[src/rtl/regfile_pkg.sv]
// rtl/regfile_pkg.sv - shared types and sizes for the register file writeback front end
package regfile_pkg;

  localparam int XLEN       = 32;
  localparam int REG_ADDR_W = 5;
  localparam int NUM_REGS   = 1 << REG_ADDR_W;

  typedef logic [REG_ADDR_W-1:0] reg_idx_t;

  // One pending register file write: destination index plus result.
  typedef struct packed {
    reg_idx_t        rd;
    logic [XLEN-1:0] data;
  } wb_req_t;

endpackage

[src/rtl/wb_hold_slot.sv]
// rtl/wb_hold_slot.sv - one-entry holding register for a single result producer
//
// Ports:
//   clk, rst_n     clock, asynchronous active-low reset
//   in_valid       producer offers in_req this cycle
//   in_ready       slot accepts this cycle (computed by the arbiter from registered state)
//   in_req         offered {rd, data}
//   drain          slot won the write port this cycle; empties at the edge
//   full           slot holds a result
//   req            slot holds a result that must be written (rd != 0)
//   held           the held {rd, data}
module wb_hold_slot
  import regfile_pkg::*;
(
  input  logic    clk,
  input  logic    rst_n,
  input  logic    in_valid,
  input  logic    in_ready,
  input  wb_req_t in_req,
  input  logic    drain,
  output logic    full,
  output logic    req,
  output wb_req_t held
);

  logic discarding;

  // Results for x0 are dropped: they never ask for the port and leave on the next edge.
  assign discarding = full && (held.rd == '0);
  assign req        = full && (held.rd != '0);

  // A capture takes precedence over emptying so the slot refills on the edge it drains.
  always_ff @(posedge clk or negedge rst_n) begin
    if (!rst_n) begin
      full <= 1'b0;
      held <= '0;
    end else if (in_valid && in_ready) begin
      full <= 1'b1;
      held <= in_req;
    end else if (drain || discarding) begin
      full <= 1'b0;
    end
  end

endmodule

[src/rtl/regfile_writeback.sv]
// rtl/regfile_writeback.sv - collects ALU and load results and arbitrates them onto the register file write port
//
// Ports:
//   clk, rst_n                      clock, asynchronous active-low reset
//   issue_valid, issue_rd           destination of an instruction issued this cycle
//   alu_valid/alu_ready/alu_rd/alu_data   ALU result handshake
//   mem_valid/mem_ready/mem_rd/mem_data   load result handshake
//   wren, rdin, rd_data_in          register file write port (combinational from the granted slot)
//   busy                            bit i set while a write to xi is outstanding
//   dup_issue_err                   sticky: an issue targeted an already-busy register
module regfile_writeback
  import regfile_pkg::*;
#(
  parameter int MAX_WAIT = 2
) (
  input  logic                  clk,
  input  logic                  rst_n,
  input  logic                  issue_valid,
  input  logic [REG_ADDR_W-1:0] issue_rd,
  input  logic                  alu_valid,
  output logic                  alu_ready,
  input  logic [REG_ADDR_W-1:0] alu_rd,
  input  logic [XLEN-1:0]       alu_data,
  input  logic                  mem_valid,
  output logic                  mem_ready,
  input  logic [REG_ADDR_W-1:0] mem_rd,
  input  logic [XLEN-1:0]       mem_data,
  output logic                  wren,
  output logic [REG_ADDR_W-1:0] rdin,
  output logic [XLEN-1:0]       rd_data_in,
  output logic [NUM_REGS-1:0]   busy,
  output logic                  dup_issue_err
);

  localparam logic [1:0] WAIT_MAX = 2'(MAX_WAIT);

  wb_req_t             alu_in, mem_in, alu_held, mem_held;
  logic                alu_full, mem_full;
  logic                alu_req, mem_req;
  logic                alu_grant, mem_grant;
  logic [1:0]          wait_cnt;
  logic [NUM_REGS-1:0] busy_next;
  logic                dup_hit;

  assign alu_in = '{rd: alu_rd, data: alu_data};
  assign mem_in = '{rd: mem_rd, data: mem_data};

  wb_hold_slot u_alu_slot (
    .clk      (clk),
    .rst_n    (rst_n),
    .in_valid (alu_valid),
    .in_ready (alu_ready),
    .in_req   (alu_in),
    .drain    (alu_grant),
    .full     (alu_full),
    .req      (alu_req),
    .held     (alu_held)
  );

  wb_hold_slot u_mem_slot (
    .clk      (clk),
    .rst_n    (rst_n),
    .in_valid (mem_valid),
    .in_ready (mem_ready),
    .in_req   (mem_in),
    .drain    (mem_grant),
    .full     (mem_full),
    .req      (mem_req),
    .held     (mem_held)
  );

  // Loads normally win; an ALU result that has lost MAX_WAIT times in a row is forced through.
  assign alu_grant = alu_req && (!mem_req || (wait_cnt == WAIT_MAX));
  assign mem_grant = mem_req && !alu_grant;

  // Ready depends only on registered slot state, never on the producers' valid.
  // A full slot that is not requesting is discarding an x0 result.
  assign alu_ready = !alu_full || alu_grant || (alu_full && !alu_req);
  assign mem_ready = !mem_full || mem_grant || (mem_full && !mem_req);

  always_comb begin
    wren       = 1'b0;
    rdin       = '0;
    rd_data_in = '0;
    if (alu_grant) begin
      wren       = 1'b1;
      rdin       = alu_held.rd;
      rd_data_in = alu_held.data;
    end else if (mem_grant) begin
      wren       = 1'b1;
      rdin       = mem_held.rd;
      rd_data_in = mem_held.data;
    end
  end

  always_ff @(posedge clk or negedge rst_n) begin
    if (!rst_n) begin
      wait_cnt <= '0;
    end else if (!alu_full || alu_grant) begin
      wait_cnt <= '0;
    end else if (alu_req) begin
      wait_cnt <= wait_cnt + 2'd1;
    end else begin
      wait_cnt <= '0;
    end
  end

  // Clear on commit, then set on issue, so a same-edge issue keeps the register busy.
  always_comb begin
    busy_next = busy;
    if (wren) begin
      busy_next[rdin] = 1'b0;
    end
    if (issue_valid && (issue_rd != '0)) begin
      busy_next[issue_rd] = 1'b1;
    end
    busy_next[0] = 1'b0;
  end

  // An issue that lands on the very edge the previous write to that register commits
  // is a legitimate back-to-back reuse, not a duplicate.
  assign dup_hit = issue_valid && (issue_rd != '0) && busy[issue_rd]
                   && !(wren && (rdin == issue_rd));

  always_ff @(posedge clk or negedge rst_n) begin
    if (!rst_n) begin
      busy          <= '0;
      dup_issue_err <= 1'b0;
    end else begin
      busy <= busy_next;
      if (dup_hit) begin
        dup_issue_err <= 1'b1;
      end
    end
  end

endmodule

[config.mk]
export PLATFORM = ihp-sg13g2
export DESIGN_NAME = regfile_writeback
export DESIGN_NICKNAME = d
export VERILOG_FILES = /design/src/rtl/regfile_pkg.sv /design/src/rtl/wb_hold_slot.sv /design/src/rtl/regfile_writeback.sv
export SDC_FILE = /design/constraint.sdc
export NUM_CORES = 1
export LEC_CHECK = 0
export ABC_CLOCK_PERIOD_IN_PS = 1500
export BUFFER_PORTS_ARGS = -buffer_cell sg13g2_buf_2
export CORE_MARGIN = 20
export CORE_UTILIZATION = 55
export CTS_BUF_LIST = sg13g2_buf_8
export DETAILED_ROUTE_END_ITERATION = 6
export HOLD_SLACK_MARGIN = 0.05
export PLACE_DENSITY = 0.8
export SETUP_SLACK_MARGIN = 0.02
export SLEW_MARGIN = 10
export SYNTH_ARGS = -nofsm -noshare
export SYNTH_HDL_FRONTEND = slang
export SYNTH_SLANG_ARGS = --single-unit
[constraint.sdc]
create_clock -name clk -period 1.5 [get_ports clk]
set_input_delay 0.075 -clock clk [delete_from_list [all_inputs] [get_ports clk]]
set_output_delay 0.075 -clock clk [all_outputs]
set_load 0.005 [all_outputs]
==> results of run 1 <==
-- critical path, cell delays in order (launching register included) --
cell,delay (ps)
dfrbpq_2,190
nor4_2,200
a221oi_1,170
nor2_2,170
buf_2,140
nand2_2,80
nand2_2,90
buf_8,120
buf_16,80
mux2_1,180
-- cells by family after synthesis --
| family | share of synthesized area [%] |
|---|---|
| AO/OA/AOI/OAI | 11.2 |
| other | 0.0688 |
| multiplexers | 14.9 |
| flip-flops | 51.0 |
| XOR/XNOR | 0.275 |
| buffers and inverters | 6.94 |
| AND/OR/NAND/NOR | 15.6 |
-- layout by cell type (no fill, tap or decap), types with 5 or more instances in the layout --
cell type / count
nand2b_1: 7
nor3_1: 5
buf_16: 7
a21oi_1: 8
nand3_1: 17
buf_2: 171
o21ai_1: 101
nor3_2: 5
dlygate4sd3_1: 73
nand2_1: 73
nand2_2: 24
dfrbpq_1: 107
buf_1: 62
nor2_1: 13
nor2b_1: 10
inv_1: 23
nand4_1: 10
mux4_1: 7
buf_8: 33
buf_4: 6
mux2_1: 71
-- final timing paths --
path	cells past startpoint	slack, ps	to	startpoint
max in group asynchronous	3	790	u_alu_slot.held[8]	rst_n
min in group asynchronous	1	110	u_mem_slot.held[26]	rst_n
setup / recovery	9	-50	u_mem_slot.held[17]	u_mem_slot.held[34]
hold reg to reg	1	310	wait_cnt[0]	wait_cnt[0]
hold / removal	2	60	u_mem_slot.held[3]	mem_data[3]
setup reg to reg	9	-50	u_mem_slot.held[17]	u_mem_slot.held[34]
-- stage by stage --
stage	hold slack (ps)	TNS [ps]	cells	worst slack (ps)	area, sq um
3_3_place_gp	239	-20.4	760	-10.1	12000
3_5_place_dp	247	-172	760	-57.3	12000
6_report	60.6	-648	881	-48.9	14500
5_1_grt	54.4	-4620	881	-112	14500
2_1_floorplan	171	0	570	214	10600
4_1_cts	50.4	0	855	34.4	13700
-- power groups by stage --
stage / combinational (mW) / clock [mW] / sequential (mW)
after global placement: 3.10 / 0 / 5.81
after CTS: 3.36 / 1.52 / 5.81
after global routing: 4.36 / 1.67 / 5.97
after floorplan: 1.99 / 0 / 5.70
after detailed placement: 3.18 / 0 / 5.84
final: 4.08 / 1.58 / 5.89
-- area by class of cell --
cell class                      count  area, sq um
Clock buffer                       17          401
Inverter                           23          140
Timing Repair Buffer              335         3980
Sequential cell                   110         5390
Tie cell                            1         7.26
Clock inverter                      2         10.9
Fill cell                         612         3830
Multi-Input combinational cell    393         4530
-- metal layers --
metal   GRT usage (%)  up-vias  routed length, um
Metal5              0        -                 45
Metal1              -     2694                  -
Metal3           17.5      353              12300
Metal4          0.687        8               2480
Metal2           32.1     2872              15700
-- state kept, by name, summed over array words and instances, names as in the netlist --
register         cells
u_mem_slot.held     37
wait_cnt             2
u_mem_slot.full      1
dup_issue_err        1
busy                31
u_alu_slot.full      1
u_alu_slot.held     37
-- repair_timing --
| item | in CTS | in global routing |
|---|---|---|
| setup endpoints to repair | 38 | 121 |
| hold endpoints to repair | 72 | 1 |
| hold buffers | 72 | 1 |
| cloned | 0 | 0 |
| pin swaps | 4 | 17 |
| setup buffers | 4 | 25 |
| resized for setup | 14 | 80 |
==> results.md, run 1 <==
* Outcome: finished, violations left
* Violated checks: fanout limit, setup timing
* Fraction of power spent switching nets at about 28%
* Worst-margin pin slew at about 330 ps
* Synth area leader: dfrbpq_1
* Area share of the largest cell type after synthesis at roughly half
* Kind of critical path: reg2reg
* Detailed-routing iteration count for the pre-antenna-repair pass at 5
* Most common cell in the netlist: dfrbpq_1
* Cell internal power dissipation at ~8.3 mW
* Clk root buf: buf_8
* Buffers from clock root to sink, at most at 2
* Per-cell via count in the routed design at between 6 and 7
* Share of layout cells above drive strength 1 at ~30%
* CTS sink count at 110
* Leakage power at between 300 and 400 nW
* Min setup slack post-route at -48.9 ps
* Well Taps at 0
* Overall power at between 10 and 15 mW
* Vias at 5,927
* Pin count of the biggest net entering global routing at 17
* Library cells used by synthesis at 42
* Crit Path Max Fanout at 8
* Final cell utilization of the core at 79.1%
* Die area at around 32,000 sq um
* Initial drt markers at roughly 380
* Final weighted congestion in routability-driven placement at ~0.59
* Register bit count reported by yosys at 110
* CP Data Required Time at 1610 ps
* Max-slew violation total from the final report at 0
* Part of the power in the clock network at between 10% and 20%
* Final #Nets at between 900 and 1,000
* Wire length per cell at ~35 um
* Clock transition time at the flip-flop clock pins of the worst setup and hold paths at 40 ps
* NetSw at between 3 and 4 mW
* I/O Pins at 157
* Fmax at ~0.65 GHz
* Hold WC Path Type: in2reg
* Antenna violations before repair at 0
* DPL Wire Length at around 20,000 um
* Number of rows created at floorplan at 35
* Number of setup violations in the final report at 37
* Maximum level of the CTS H-tree at 4
* Clock tree from TritonCTS: built
* Startpoint type of the worst setup path: flop
* Setup repair after global routing missed its margin: true
* Number of nets with antenna violations after detailed routing at 0
* Number of diodes added for antenna fixing at 0
* Global routing usage summed across all routing layers at about an eighth
* DRT Wirelength at 30,500 um
* Final Hold Viols at 0
* Synth area leaders: dfrbpq_1 51%, mux2_1 12%, o21ai_1 8.7%
* Total of buffers placed on input and output ports at 155
* Worst clock skew on the final layout at 6.80 ps
* Vertical extent of the die at about 180 um
* Post-synthesis instance area at approximately 11,000 sq um
* Sequential cell fraction of total power at approximately 51%
* Minimum period implied by the final worst setup slack at between 1500 and 2000 ps
* Core ar. at roughly 18,000 sq um
* Sequential share of the synthesized area at 51.0%
* Instance count of the mapped netlist at 570
* Floorplan die width at between 150 and 200 um
* Remaining design rule violation count at 0
* Headroom to the max-slew limit at between 80% and 90%
* Combinational power share at between 30% and 40%
* Synthesized net count at roughly 650
* Insertion delay of the later-clocked pin in the worst-skew pair at 240 ps
* Pins over their fanout limit at 1
* Data arrival time of the worst path at about 1700 ps
* Maximum capacitance violations at 0
* Global-route wire length before repair at around 43,000 um
* Synthesis-to-layout area growth at 37.0%
* Most used standard cells in the synthesized netlist: 110 x dfrbpq_1, 101 x o21ai_1, 95 x nand2_1
* Number of buffers added by the clock tree synthesis step at 17
* Period utilization at 103%
* Initial standard-cell utilization of the core at ~58%
* Peak supply drop at ~12,000 uV
* Via count of the first global-routing pass at 5,726
* Element type at the critical path end: flop
* Primary flip-flop cell chosen by synthesis mapping: dfrbpq_1
* Power Density at roughly 800 nW/um^2
* Total number of yosys warnings at 1
* Average footprint of a synthesized cell at 18.5 sq um
* Congestion Overflow GR at 0
No activity file was read; power rests on OpenSTA's default activity.
==> inputs of run 2 (changes only) <==
--- a/config.mk
+++ b/config.mk
@@ -11,8 +11,7 @@
 export CORE_UTILIZATION = 55
 export CTS_BUF_LIST = sg13g2_buf_8
 export DETAILED_ROUTE_END_ITERATION = 6
-export HOLD_SLACK_MARGIN = 0.05
-export PLACE_DENSITY = 0.8
+export PLACE_DENSITY = 0.94
 export SETUP_SLACK_MARGIN = 0.02
 export SLEW_MARGIN = 10
 export SYNTH_ARGS = -nofsm -noshare
==> run 2 against run 1 <==
Effect of this change:
- the flow still finishes with violations (fanout limit, setup timing)
- critical path depth decreased by 1
- highest routed layer unchanged
- utilization decreased by 7.5 points
- largest power group unchanged
- sequential power about the same
- worst setup slack got worse by 24 ps
- clock skew decreased by 0.80 ps
- final area decreased by 9.5%
- non-clock buffer count decreased by 73
==> results.md, run 2 (synthesized netlist as in run 1, its figures left out) <==
* Min setup slack post-route at -72.5 ps (-23.6 ps)
* Non-Filler Instances at 808 (-8.3%)
* Total of buffers placed on input and output ports at 155 (unchanged)
* I/O Pins at 157 (unchanged)
* Well Taps at 0 (unchanged)
* Highest-count cells in the layout ignoring fill and taps: 165 x buf_2, 102 x dfrbpq_1, 101 x o21ai_1, 84 x nand2_1, 71 x mux2_1
* Setup_tns at -380 ps (+268 ps)
* Most common library cell in the layout ignoring fill and taps: buf_2
* Sequential cell fraction of total power at 52.3% (+1.3 points)
* Core ar. at 18,300 sq um (unchanged)
* Period utilization at 105% (+1.6 points)
* Combinational power share at 34.0% (-1.3 points)
* Kind of critical path: reg2out
* Hold WC Path Type: in2reg
* Part of the power in the clock network at 13.7% (about the same)
* Maximum capacitance violations at 0 (unchanged)
* CTS sink count at 110 (unchanged)
* Via count of the first global-routing pass at 5,136 (-10%)
* Remaining design rule violation count at 0 (unchanged)
* Power Density at 863 nW/um^2 (+8.0%)
* Synthesis-to-layout area growth at 24.0%
* Wire length on Metal4 at 2630 um (+6.0%)
* Maximum level of the CTS H-tree at 4 (unchanged)
* Vias at 5,652 (-4.6%)
* Per-cell via count in the routed design at 7.00 (+4.0%)
* Antenna violations before repair at 0 (unchanged)
* Global-route wire length before repair at 38,700 um (-9.7%)
* Headroom to the max-slew limit at 86.9% (-0.12 points)
* Outcome: finished, violations left
* Final Hold Viols at 0 (unchanged)
* NetSw at 3.16 mW (-3.0%)
* Wire length on Metal2 at 13,800 um (-12%)
* Cells after DPL at 763 (+0.39%)
* Crit Path Max Fanout at 6 (-2)
* Clk root buf: buf_8
* Data arrival time of the worst path at 1500 ps (-160 ps)
* Clock tree from TritonCTS: built
* Final weighted congestion in routability-driven placement at 0.602 (+1.9%)
* Number of rows created at floorplan at 35 (unchanged)
* Vertical extent of the die at 179 um (unchanged)
* DRT Wirelength at 28,300 um (-7.1%)
* Detail Route Metal3 WL at 11,900 um (-3.0%)
* Leakage power at 449 nW (+13%)
* Number of diodes added for antenna fixing at 0 (unchanged)
* Initial drt markers at 464 (+21%)
* Number of setup violations in the final report at 13 (-65%)
* Final #Nets at 892 (-7.6%)
* Pins over their fanout limit at 1 (unchanged)
* Setup repair after global routing missed its margin: true
* Startpoint type of the worst setup path: flop
* Violated checks: fanout limit, setup timing
* Peak supply drop at 11,400 uV (-5.8%)
* Detailed-routing iteration count for the pre-antenna-repair pass at 5 (unchanged)
* Worst clock skew on the final layout at 6.00 ps (-0.799 ps)
* Wire length per cell at 35.1 um (+1.3%)
* Number of buffers added by the clock tree synthesis step at 17 (unchanged)
* Max-slew violation total from the final report at 0 (unchanged)
* Buffers from clock root to sink, at most at 2 (unchanged)
* CP Data Required Time at 1420 ps (-190 ps)
* Largest registers: u_alu_slot.held: 37 flops, u_mem_slot.held: 37 flops, busy: 31 flops
* Element type at the critical path end: output port
* Fmax at 0.636 GHz (-1.5%)
* Pin count of the biggest net entering global routing at 17 (unchanged)
* Clock transition time at the flip-flop clock pins of the worst setup and hold paths at 40 ps (about the same)
* Floorplan die width at 179 um (unchanged)
* Insertion delay of the later-clocked pin in the worst-skew pair at 230 ps (about the same)
* Fraction of power spent switching nets at 28.0% (-0.21 points)
* Global routing usage summed across all routing layers at 11.0% (-1.1 points)
* Cell internal power dissipation at 8.13 mW (-2.0%)
* DPL Wire Length at 20,900 um (+5.9%)
* Share of layout cells above drive strength 1 at 31.6% (+1.3 points)
* Minimum period implied by the final worst setup slack at 1570 ps (+23.6 ps)
* Number of nets with antenna violations after detailed routing at 0 (unchanged)
* Congestion Overflow GR at 0 (unchanged)
* Initial standard-cell utilization of the core at 57.7% (unchanged)
* Worst-margin pin slew at 329 ps (+2.95 ps)
* Die area at 31,900 sq um (unchanged)
## run 2: cell count changes in the layout (fill, tap and decap cells not counted), moves of 4 or more
| cell | previous run | this run |
|---|---|---|
| buf_1 | 62 | 67 |
| buf_16 | 7 | 2 |
| buf_2 | 171 | 165 |
| buf_4 | 6 | 10 |
| dfrbpq_1 | 107 | 102 |
| dfrbpq_2 | 3 | 8 |
| dlygate4sd3_1 | 73 | 1 |
| nand2_1 | 73 | 84 |
| nand2_2 | 24 | 13 |
## run 2: what timing repair did
item,4_1_cts,5_1_grt
hold endpoints to repair,0,1
gates cloned,0,0
setup buffers,6,20
endpoints found under the setup margin,57,110
hold buffers,0,1
gates resized for setup,24,55
pin swaps,5,13
## run 2: final cells by class
type,instances,area (sq um)
timing repair buffer,262,2640
clock inverter,2,10.9
sequential,110,5400
fill,725,5200
tie,1,7.26
clock buffer,17,401
multi-input combinational,393,4490
inverter,23,140
## run 2: routing by layer
metal	global-route usage, %	up-vias	share of wire (%)
Metal3	16.6	419	42
Metal1	-	2556	-
Metal5	0	-	0.053
Metal4	0.601	4	9.3
Metal2	28.3	2673	49
## run 2: power groups by stage
stage / clock [mW] / combinational (mW) / sequential (mW)
floorplan: 0 / 1.99 / 5.70
global placement: 0 / 3.07 / 5.82
detailed placement: 0 / 3.21 / 5.88
CTS: 1.54 / 3.35 / 5.86
global route: 1.64 / 4.11 / 5.98
finish: 1.55 / 3.84 / 5.90
## run 2: critical path, stage by stage (launching register included)
cell and delay (ps):
dfrbpq_2 220, inv_1 80, a221oi_1 220, nor2_2 160
buf_8 130, buf_1 90, buf_1 80, o21ai_1 160
buf_2 130
## run 2: worst paths after layout
path                       depth (start not counted)  slack [ps]             endpoint                 from
max                                                8         -70        rd_data_in[0]  u_mem_slot.held[36]
min in group asynchronous                          1         100  u_mem_slot.held[19]                rst_n
max in group asynchronous                          5         830  u_mem_slot.held[23]                rst_n
min                                                3          10  u_alu_slot.held[33]            alu_rd[1]
min reg2reg                                        1         290          wait_cnt[0]          wait_cnt[0]
max reg2reg                                        8          10   u_mem_slot.held[2]  u_mem_slot.held[34]
## run 2: metrics by stage
step	power [mW]	setup slack (ps)	hold WS [ps]	utilization [%]	cell area, sq um
final	11.3	-72.5	13.0	71.6	13100
after global routing	11.7	-149	11.6	71.6	13100
after CTS	10.8	9.90	1.68	68.8	12600
after detailed placement	9.09	-4.89	244	65.8	12000
after global placement	8.89	110	240	65.8	12000
after floorplan	7.69	214	171	-	10600
